<file path="src/rtl/code_phase_search.sv">
// code_phase_search: acquisition controller behind the correlator bank.
// It averages N_AVG dump winners and either declares lock or slides the code
// phase by PHASE_STEP chips modulo 1023. While locked, it tracks consecutive
// bad dumps and drops lock after LOCK_MISS of them.
module code_phase_search #(
  parameter int          N_AVG        = 4,
  parameter logic [31:0] THRESH       = 32'd5000,
  parameter int          PHASE_STEP   = 32,
  parameter int          ID_TOL       = 2,
  parameter int          SETTLE_DUMPS = 1,
  parameter int          LOCK_MISS    = 3
) (
  input  logic        CLK_16M,
  input  logic        RST,
  input  logic        restart,
  input  logic        dump_flag,
  input  logic [7:0]  max_id,
  input  logic [31:0] max_sum,
  output logic [9:0]  phase,
  output logic        locked,
  output logic [7:0]  lock_id,
  output logic [31:0] avg_sum,
  output logic        search_wrap
);

  localparam int          SHIFT     = $clog2(N_AVG);
  localparam logic [4:0]  AVG_N     = 5'(N_AVG);
  localparam logic [3:0]  SETTLE_N  = 4'(SETTLE_DUMPS);
  localparam logic [3:0]  MISS_N    = 4'(LOCK_MISS);
  localparam logic [7:0]  TOL       = 8'(ID_TOL);
  localparam logic [10:0] STEP      = 11'(PHASE_STEP);
  localparam logic [10:0] PHASE_MOD = 11'd1023;

  typedef enum logic [1:0] {SETTLE, ACC, TRACK} state_t;

  state_t      state_reg, state_next;
  logic        d1_reg;
  logic [9:0]  phase_reg, phase_next;
  logic        locked_reg, locked_next;
  logic [7:0]  lock_id_reg, lock_id_next;
  logic [31:0] avg_sum_reg, avg_sum_next;
  logic        wrap_reg, wrap_next;
  logic [3:0]  settle_cnt_reg, settle_cnt_next;
  logic [4:0]  cnt_reg, cnt_next;
  logic [35:0] acc_reg, acc_next;
  logic [7:0]  ref_reg, ref_next;
  logic        consistent_reg, consistent_next;
  logic [3:0]  miss_reg, miss_next;

  logic        dump_event;
  logic [31:0] mag;
  logic [7:0]  ref_sel;
  logic        consistent_sel;
  logic [35:0] acc_sum;
  logic [31:0] avg_val;
  logic [10:0] phase_sum;
  logic        phase_wraps;
  logic [9:0]  phase_wrapped;
  logic        track_good;

  // Unsigned distance between two correlator indices; no modular wrap.
  function automatic logic [7:0] id_dist(input logic [7:0] a, input logic [7:0] b);
    return (a >= b) ? (a - b) : (b - a);
  endfunction

  assign dump_event = dump_flag & ~d1_reg;

  // Magnitude of the winner; the most negative value saturates to max positive.
  always_comb begin
    mag = max_sum;
    if (max_sum == 32'h8000_0000) begin
      mag = 32'h7FFF_FFFF;
    end else if (max_sum[31]) begin
      mag = -max_sum;
    end
  end

  // Window datapath: the first dump of a window seeds ref, acc and consistency.
  always_comb begin
    ref_sel        = (cnt_reg == 5'd0) ? max_id : ref_reg;
    consistent_sel = ((cnt_reg == 5'd0) || consistent_reg) && (id_dist(max_id, ref_sel) <= TOL);
    acc_sum        = ((cnt_reg == 5'd0) ? 36'd0 : acc_reg) + {4'd0, mag};
    avg_val        = acc_sum[SHIFT +: 32];
    phase_sum      = {1'b0, phase_reg} + STEP;
    phase_wraps    = (phase_sum >= PHASE_MOD);
    phase_wrapped  = phase_wraps ? 10'(phase_sum - PHASE_MOD) : phase_sum[9:0];
    track_good     = (mag >= THRESH) && (id_dist(max_id, lock_id_reg) <= TOL);
  end

  // Next-state and output decisions; restart overrides any dump in the same cycle.
  always_comb begin
    state_next      = state_reg;
    phase_next      = phase_reg;
    locked_next     = locked_reg;
    lock_id_next    = lock_id_reg;
    avg_sum_next    = avg_sum_reg;
    wrap_next       = 1'b0;
    settle_cnt_next = settle_cnt_reg;
    cnt_next        = cnt_reg;
    acc_next        = acc_reg;
    ref_next        = ref_reg;
    consistent_next = consistent_reg;
    miss_next       = miss_reg;

    if (restart) begin
      phase_next      = 10'd0;
      locked_next     = 1'b0;
      state_next      = SETTLE;
      settle_cnt_next = 4'd0;
      cnt_next        = 5'd0;
      acc_next        = 36'd0;
      ref_next        = 8'd0;
      consistent_next = 1'b1;
      miss_next       = 4'd0;
    end else begin
      case (state_reg)
        SETTLE: begin
          if (SETTLE_N == 4'd0) begin
            state_next = ACC;
            acc_next   = 36'd0;
            cnt_next   = 5'd0;
          end else if (dump_event) begin
            if (settle_cnt_reg + 4'd1 == SETTLE_N) begin
              state_next      = ACC;
              acc_next        = 36'd0;
              cnt_next        = 5'd0;
              settle_cnt_next = 4'd0;
            end else begin
              settle_cnt_next = settle_cnt_reg + 4'd1;
            end
          end
        end
        ACC: begin
          if (dump_event) begin
            cnt_next        = cnt_reg + 5'd1;
            acc_next        = acc_sum;
            ref_next        = ref_sel;
            consistent_next = consistent_sel;
            if (cnt_reg + 5'd1 == AVG_N) begin
              avg_sum_next = avg_val;
              if ((avg_val >= THRESH) && consistent_sel) begin
                locked_next  = 1'b1;
                lock_id_next = ref_sel;
                state_next   = TRACK;
                miss_next    = 4'd0;
              end else begin
                phase_next      = phase_wrapped;
                wrap_next       = phase_wraps;
                state_next      = SETTLE;
                settle_cnt_next = 4'd0;
              end
            end
          end
        end
        TRACK: begin
          if (dump_event) begin
            if (track_good) begin
              miss_next = 4'd0;
            end else if (miss_reg + 4'd1 == MISS_N) begin
              locked_next     = 1'b0;
              state_next      = SETTLE;
              settle_cnt_next = 4'd0;
              miss_next       = 4'd0;
            end else begin
              miss_next = miss_reg + 4'd1;
            end
          end
        end
        default: state_next = SETTLE;
      endcase
    end
  end

  // State and datapath registers; the dump_flag history updates even on restart.
  always_ff @(posedge CLK_16M or posedge RST) begin
    if (RST) begin
      state_reg      <= SETTLE;
      d1_reg         <= 1'b0;
      phase_reg      <= 10'd0;
      locked_reg     <= 1'b0;
      lock_id_reg    <= 8'd0;
      avg_sum_reg    <= 32'd0;
      wrap_reg       <= 1'b0;
      settle_cnt_reg <= 4'd0;
      cnt_reg        <= 5'd0;
      acc_reg        <= 36'd0;
      ref_reg        <= 8'd0;
      consistent_reg <= 1'b1;
      miss_reg       <= 4'd0;
    end else begin
      state_reg      <= state_next;
      d1_reg         <= dump_flag;
      phase_reg      <= phase_next;
      locked_reg     <= locked_next;
      lock_id_reg    <= lock_id_next;
      avg_sum_reg    <= avg_sum_next;
      wrap_reg       <= wrap_next;
      settle_cnt_reg <= settle_cnt_next;
      cnt_reg        <= cnt_next;
      acc_reg        <= acc_next;
      ref_reg        <= ref_next;
      consistent_reg <= consistent_next;
      miss_reg       <= miss_next;
    end
  end

  assign phase       = phase_reg;
  assign locked      = locked_reg;
  assign lock_id     = lock_id_reg;
  assign avg_sum     = avg_sum_reg;
  assign search_wrap = wrap_reg;

endmodule
</file>
<file path="config.mk">
export PLATFORM = ihp-sg13g2
export DESIGN_NAME = code_phase_search
export DESIGN_NICKNAME = d
export VERILOG_FILES = /design/src/rtl/code_phase_search.sv
export SDC_FILE = /design/constraint.sdc
export NUM_CORES = 1
export LEC_CHECK = 0
export BUFFER_PORTS_ARGS = -buffer_cell sg13g2_buf_2
export CAP_MARGIN = 20
export CELL_PAD_IN_SITES_DETAIL_PLACEMENT = 1
export CELL_PAD_IN_SITES_GLOBAL_PLACEMENT = 2
export CORE_MARGIN = 35
export CORE_UTILIZATION = 30
export CTS_BUF_LIST = sg13g2_buf_8
export DETAILED_ROUTE_END_ITERATION = 10
export PLACE_DENSITY = 0.77
export SYNTH_ARGS = -nofsm -noshare
export SYNTH_HDL_FRONTEND = slang
export SYNTH_SLANG_ARGS = --single-unit
</file>
<file path="constraint.sdc">
create_clock -name CLK_16M -period 6.2 [get_ports CLK_16M]
set_input_delay 0.31 -clock CLK_16M [delete_from_list [all_inputs] [get_ports CLK_16M]]
set_output_delay 0.31 -clock CLK_16M [all_outputs]
set_load 0.03 [all_outputs]
</file>
==> reports/metrics.yaml, run 1 <==
status: "complete, but fails checks"
violations: "fanout limit"
final_common_cell: "o21ai_1"
powerDensity_nw_per_um2: 75.4
die_h_um: 345
syn2layout_area_growth_pct: -1.59
peakVddDrop_mv: 2.49
crit_type: "primary input to flip-flop"
tns_ps: 0
routed_via_density: 7.07
fin_ws_ps: 914
cts_made_buffers: 17
yosysTopAreaCell: "dfrbpq_1"
clock-skew-final_ps: 9.45
avgSynthCellArea_um2: 12.0
diodes: 0
clock_path_buffers: 2
ant_nets: 0
finalCriticalPeriod_ps: 5290
clk_root_buffer_cell: "buf_8"
cp.required_ps: 6310
drv_slew: 0
overflow: 0
cts.clk_slew.worst_paths_ps: 40
drv_cap: 0
cts_resized: 0
synth_nets: 1928
dr.pass1.iters: 5
first_iter_violations: 769
final_util: 0.303
critical_path_arrival_ps: 5400
core_area_um2: 73700
die_area_um2: 119000
cpMaxStageDelayCell: "nor4_1"
drv_fanout: 1
max_slew_margin: 0.584
worstPathMaxFanout: 8
numPortBuffers: 95
grt_pass1_wl_mm: 96.5
gp_congestion: 0.495
wirelength_mm: 64.4
tap_cells: 0
cts_tree: "built"
final_cell_area_um2: 22300
hold_path_class: "primary input to flip-flop"
ios: 96
synth_area_leaders: "dfrbpq_1 (24%), o21ai_1 (8.8%), nand2_1 (6.5%), buf_1 (5.2%), nor2_1 (4.5%)"
p_leak_uw: 3.10
max_freq_mhz: 189
synth.top_cell.area_share: 0.240
cts_setup_buffers: 0
dp_slack_ps: 688
antenna_found_initial: 0
synthCells: 1884
hold_viol: 0
fp-row-count: 71
drc: 0
wl_per_cell_um: 34.6
num_vias: 13200
grt_pass1_vias: 13200
netlist-cell-type-count: 35
die_x_um: 345
setup_violations: 0
cts_sinks: 111
seq_area_frac_synth: 0.240
drive_gt1_frac: 0.0714
cts_htree_levels: 4
grt_max_degree: 17
yosys_warnings: 1
period_share: 0.853
fin_nets: 1907
hpwl_mm: 53.9
start_util: 0.308
clk_latency_ps: 240
whs_ps: 165
most-common-layout-cells: "o21ai_1 (219), nand2_1 (204), nor2_1 (142)"
path_cells: "buf_2 > nor4_1 > nand4_1 > nor4_1 > a221oi_1 > nand4_1 > o21ai_1 > nor2_1 > a221oi_1 > o21ai_1 > a22oi_1 > nor2b_1 > and3_1 > or3_1 > nand4_1 > and3_1 > buf_1 > buf_1 > nor2_1 > a21oi_1"
largest_reg_flops: 34
ys_ff_latch: 111
rsz0062_at_grt: "false"
crit_top_cell: "nand4_1"
grt_use_total: 0.0688
end_kind: "flip-flop"
placed_area_um2: 21900
cts_hold_buf: 0
syn-cell-area_um2: 22700
tightest_slew_ps: 1040
cp-start-kind: "primary input"
critPathMaxStageDelay_ps: 920
## synth_stat cells (all sizes together)
master  number
a21o        43
o21ai      219
buf        272
or4         13
or3         20
nor2       144
dfrbpq     111
nor3        69
nor4        41
or2         39
and4        18
xor2        21
nand2      206
inv         80
and3        21
mux2        33
nand3b       9
and2        38
nand4       51
a221oi      56
nor2b       43
nand3       88
xnor2       50
nand2b      43
a21oi      110
a22oi       46
## routing by layer
metal   vias up  track usage  routed length (um)
Metal1     6521            -                   -
Metal5        -            0                  37
Metal2     6307        0.173               34300
Metal4        4      0.00230                2500
Metal3      335        0.107               27500
## worst paths after layout
check,slack [ps],endpoint,cells past startpoint,startpoint
worst min register to register,280,avg_sum[8],2,avg_sum[8]
worst min-delay path,160,d1_reg,1,dump_flag
worst max-delay path,910,lock_id[5],20,max_sum[0]
max in group asynchronous,4630,acc_reg[1],7,RST
min in group asynchronous,460,acc_reg[25],2,RST
worst max register to register,1530,lock_id[5],18,cnt_reg[2]
## worst max-delay path: cells and delay by family
kind                   cells  cell delay [ps]
AOI/OAI and AO/OA          6             1380
buffers and inverters      3              370
and+or+nand+nor           11             3330
## cell families (layout without fill, tap and decap cells)
| family | count (synthesis) | in the layout | synth area share |
|---|---|---|---|
| DFF | 111 | 111 | 0.240 |
| buffers and inverters | 352 | 330 | 0.135 |
| AOI/OAI and AO/OA | 474 | 474 | 0.214 |
| xor gates and xnor gates | 71 | 71 | 0.0455 |
| muxes | 33 | 33 | 0.0264 |
| and+or+nand+nor | 843 | 843 | 0.339 |
## layout make-up
type | count | area, um2
inverter | 80 | 435
fill | 5675 | 51400
timing repair buffer | 232 | 1860
multi-input combinational | 1421 | 14200
sequential | 111 | 5440
clock buffer | 17 | 401
clock inverter | 1 | 5.44
## metrics by stage
stage	total power, uW	cells
floorplan	1240	1884
global placement	1300	1844
detailed placement	1310	1844
CTS	1690	1862
global route	1750	1862
finish	1680	1862
## report_power, final
group	switching, uW	internal, uW	total [uW]
combinational	209	102	311
sequential	11.4	980	991
clock	177	201	381
Note: power is estimated with default switching activity, not from simulation.
==> inputs of run 2 (changes only) <==
Settings changed: MAX_ROUTING_LAYER set to Metal4.
==> run 2 against run 1 <==
  * The flow still finishes with violations (fanout limit)
  * Sequential share of layout area stayed put
  * Setup slack got worse by 51 ps
  * Global-route usage increased by 2.6 points
  * Design area did not move
  * Clock-buffer cell count is the same
  * Critical path depth down 3
  * Sequential power about the same
  * Largest power group unchanged
==> reports/metrics.yaml, run 2 (synthesis gave the netlist of run 1 again) <==
status: "complete, but fails checks"
violations: "fanout limit"
p_seq_frac: 0.589
fin_nets: 1907
num_vias: 13200
antenna_found_initial: 0
crit_type: "primary input to flip-flop"
overflow: 0
drv_fanout: 1
wl_per_cell_um: 34.6
syn2layout_area_growth_pct: -1.59
powerDensity_nw_per_um2: 75.5
die_x_um: 345
core_area_um2: 73700
clk_latency_ps: 240
hpwl_mm: 53.9
drc: 0
tns_ps: 0
worstPathMaxFanout: 8
max_slew_margin: 0.560
drv_slew: 0
ios: 96
max_freq_mhz: 187
p_leak_uw: 3.10
finalPower_uw: 1680
cts_sinks: 111
grt_pass1_vias: 13300
cp.required_ps: 6310
drt-metal2-wl_mm: 34.4
cts_made_buffers: 17
gp_congestion: 0.613
metal4_length_mm: 2.48
tightest_slew_ps: 1100
most-common-layout-cells: "o21ai_1 (219), nand2_1 (204), nor2_1 (142)"
period_share: 0.861
rsz0062_at_grt: "false"
die_area_um2: 119000
routed_via_density: 7.06
critical_path_arrival_ps: 5450
hold_path_class: "primary input to flip-flop"
combPwrFrac: 0.185
wirelength_mm: 64.3
drive_gt1_frac: 0.0714
start_util: 0.308
grt_use_total: 0.0949
diodes: 0
setup_violations: 0
metal3_length_mm: 27.5
cts_htree_levels: 4
internal-power_uw: 1280
numPortBuffers: 95
first_iter_violations: 739
ant_nets: 0
fp-row-count: 71
cts.clk_slew.worst_paths_ps: 40
switching_share: 0.236
end_kind: "flip-flop"
fin_ws_ps: 863
clk_root_buffer_cell: "buf_8"
finalCriticalPeriod_ps: 5340
drv_cap: 0
grt_max_degree: 17
largest_reg_flops: 34
switchingPower_uw: 398
hold_viol: 0
die_h_um: 345
cts_hold_buf: 0
cp-start-kind: "primary input"
clock_path_buffers: 2
dr.pass1.iters: 4
cts_setup_buffers: 0
cts_tree: "built"
grt_pass1_wl_mm: 96.7
cts_resized: 0
clockPowerShare: 0.226
peakVddDrop_mv: 2.49
dp_slack_ps: 688
final_common_cell: "o21ai_1"
clock-skew-final_ps: 7.48
tap_cells: 0
==> run 2: cell counts in the layout (fill, tap and decap cells not counted) <==
No cell type changed its count.
==> run 2: worst paths after layout <==
kind | slack [ps] | to | depth (start not counted) | start
worst max-delay path | 860 | lock_id[5] | 17 | max_sum[0]
worst min-delay path | 160 | d1_reg | 1 | dump_flag
worst max register to register | 1550 | lock_id[5] | 18 | cnt_reg[2]
worst min register to register | 290 | avg_sum[8] | 2 | avg_sum[8]
max in group asynchronous | 4610 | avg_sum[1] | 7 | RST
min in group asynchronous | 460 | acc_reg[25] | 2 | RST
==> run 2: power by group through the flow <==
stage | clock, uW | sequential, uW | combinational, uW
2_1_floorplan | 0 | 996 | 247
3_3_place_gp | 0 | 1000 | 302
3_5_place_dp | 0 | 1000 | 309
4_1_cts | 388 | 991 | 310
5_1_grt | 416 | 991 | 344
6_report | 381 | 991 | 311
==> run 2: per-stage QoR <==
step | cells | area [um2] | hold slack (ps) | util
floorplan | 1884 | 22700 | 278 | -
global placement | 1844 | 21900 | 274 | 0.297
detailed placement | 1844 | 21900 | 280 | 0.297
CTS | 1862 | 22300 | 138 | 0.303
global route | 1862 | 22300 | 126 | 0.303
finish | 1862 | 22300 | 163 | 0.303
==> run 2: layout make-up <==
| type | count | area (um2) |
|---|---|---|
| clock inverter | 1 | 5.44 |
| clock buffer | 17 | 401 |
| sequential | 111 | 5440 |
| multi-input combinational | 1421 | 14200 |
| timing repair buffer | 232 | 1860 |
| inverter | 80 | 435 |
| fill | 5675 | 51400 |
==> run 2: metal layers <==
layer / share of wire / global-route usage / vias up
Metal4: 0.039 / 0.00230 / 0
Metal5: 0 / - / -
Metal1: - / - / 6533
Metal2: 0.53 / 0.173 / 6269
Metal3: 0.43 / 0.106 / 349
==> run 2: worst max-delay path, stage by stage <==
cell      delay, ps
buf_2           100
nor4_1          570
nand4_1         460
nor4_1          960
a221oi_1        510
o21ai_1         200
a221oi_1        320
o21ai_1         380
xnor2_1         280
nand3_1         150
nor4_2          240
nand4_1         330
and3_1          230
buf_1           130
buf_1           140
nor2_1           80
a21oi_1          40
==> inputs of run 3 (changes only) <==
Settings changed: PLACE_DENSITY 0.77 to 0.67.
==> run 3 against run 2 <==
  * The flow still finishes with violations (fanout limit)
  * Maximum frequency is 11% higher
  * Power hardly changed
  * Worst hold slack better by 1.6 ps
  * Combinational power hardly changed
  * Register-to-register slack worse by 140 ps
  * Die area stayed put
  * Design area is 0.15% lower
  * Routed wire length is 0.50% higher
  * Sequential power hardly changed
  * Non-clock buffer count is 5 lower
  * Critical path type is now flip-flop to flip-flop
  * Critical endpoint is now phase[6]
  * Highest routed layer unchanged
==> reports/metrics.yaml, run 3 (synthesis gave the netlist of run 1 again) <==
critPathMaxStageDelay_ps: 450
grt_pass1_wl_mm: 97.4
combPwrFrac: 0.185
hpwl_mm: 53.9
clock-skew-final_ps: 5.46
p_leak_uw: 3.10
status: "complete, but fails checks"
min_path_cells: 1
diodes: 0
crit_top_cell: "buf_1"
end_kind: "flip-flop"
crit_type: "flip-flop to flip-flop"
cts.clk_slew.worst_paths_ps: 40
period_share: 0.773
r2r-start: "cnt_reg[0]"
die_x_um: 345
final_common_cell: "o21ai_1"
overflow: 0
finalPower_uw: 1680
grt_use_total: 0.0963
hold_viol: 0
cts_hold_buf: 0
clk_latency_ps: 240
path_cells: "nor2_1 > nand2_1 > buf_1 > buf_1 > and2_1 > nand4_1 > a22oi_1 > o21ai_1 > nor2_1 > a221oi_1 > buf_1 > nor2_2 > xnor2_1 > xnor2_1 > nand4_1 > nor4_2 > nand4_1 > a21oi_2 > buf_1 > nand2_2 > a221oi_1"
die_area_um2: 119000
cts_tree: "built"
cts_setup_buffers: 0
cp.buffers_inverters: 4
wirelength_mm: 64.7
antenna_found_initial: 0
drc: 0
die_h_um: 345
critical_path_arrival_ps: 4890
internal-power_uw: 1280
core_area_um2: 73700
setup_violations: 0
cts_made_buffers: 17
drv_cap: 0
tightest_slew_ps: 689
finalCriticalPeriod_ps: 4790
num_vias: 12900
cp.required_ps: 6290
max_freq_mhz: 209
ios: 96
cts_resized: 0
syn2layout_area_growth_pct: -1.74
most-common-layout-cells: "o21ai_1 (219), nand2_1 (204), nor2_1 (142)"
powerDensity_nw_per_um2: 75.6
reg2reg_depth: 21
max_slew_margin: 0.725
fp-row-count: 71
whs_ps: 165
r2r-end: "phase[6]"
tns_ps: 0
rsz0062_at_grt: "false"
numPortBuffers: 95
worstPathMaxFanout: 8
cpLargestDelayFamily: "simple AND/OR/NAND/NOR gates"
clockPowerShare: 0.226
ant_nets: 0
routed_via_density: 6.96
dr.pass1.iters: 5
tap_cells: 0
peakVddDrop_mv: 1.56
p_seq_frac: 0.590
clock_path_buffers: 2
drv_fanout: 1
wl_per_cell_um: 34.8
hold_path_class: "primary input to flip-flop"
start_util: 0.308
cpMaxStageDelayCell: "nor2_1"
switchingPower_uw: 397
r2r_slack_ps: 1410
cts_htree_levels: 4
drv_slew: 0
cp-start-kind: "flip-flop"
gp_congestion: 0.600
min-delay-start: "dump_flag"
largest_reg_flops: 34
grt_max_degree: 17
clk_root_buffer_cell: "buf_8"
drive_gt1_frac: 0.0722
switching_share: 0.236
violations: "fanout limit"
cts_sinks: 111
min_to: "d1_reg"
fin_nets: 1902
grt_pass1_vias: 13500
first_iter_violations: 670
==> run 3: cell types whose count changed in the layout (fill, tap and decap cells not counted), sizes merged <==
cell / delta
buf: -5
==> run 3: layer usage <==
metal   track usage  wire, um  vias to the layer above
Metal1            -         -                     6510
Metal2        0.172     34900                     6212
Metal3        0.113     28600                      197
Metal4    0.0000709      1150                        0
Metal5            -         0                        -
==> run 3: area by class of cell <==
cell class | count | area [um2]
Timing Repair Buffer | 227 | 1820
Sequential cell | 111 | 5440
Multi-Input combinational cell | 1421 | 14200
Inverter | 80 | 435
Clock buffer | 17 | 401
Clock inverter | 1 | 5.44
Fill cell | 5662 | 51400
==> run 3: worst max-delay path by stage <==
stage	slack, ps	start	depth (start not counted)	end
after CTS	1370	cnt_reg[0]	21	phase[6]
after detailed placement	1340	max_sum[27]	22	phase[6]
after global placement	1370	max_sum[27]	22	lock_id[6]
after floorplan	2790	max_sum[28]	26	phase[3]
final	1410	cnt_reg[0]	21	phase[6]
after global routing	940	cnt_reg[0]	21	phase[6]
==> run 3: stage by stage <==
stage | util | area, um2 | instances | setup WS (ps)
after floorplan | - | 22700 | 1884 | 2790
after global placement | 0.297 | 21900 | 1839 | 1370
after detailed placement | 0.297 | 21900 | 1839 | 1340
after CTS | 0.302 | 22300 | 1857 | 1370
after global routing | 0.302 | 22300 | 1857 | 935
final | 0.302 | 22300 | 1857 | 1410
==> run 3: worst register-to-register path, stage delays in order, from the launching register on <==
cell and delay, ps:
dfrbpq_1 230, nor2_1 450, nand2_1 420, buf_1 270, buf_1 200, and2_1 110, nand4_1 70, a22oi_1 150
o21ai_1 260, nor2_1 130, a221oi_1 290, buf_1 230, nor2_2 130, xnor2_1 170, xnor2_1 220, nand4_1 190
nor4_2 230, nand4_1 330, a21oi_2 140, buf_1 190, nand2_2 90, a221oi_1 160
==> run 3: power by group through the flow <==
stage / logic (uW) / registers (uW) / clock network, uW
2_1_floorplan: 247 / 996 / 0
3_3_place_gp: 306 / 1000 / 0
3_5_place_dp: 309 / 1000 / 0
4_1_cts: 311 / 992 / 387
5_1_grt: 346 / 993 / 410
6_report: 311 / 992 / 380
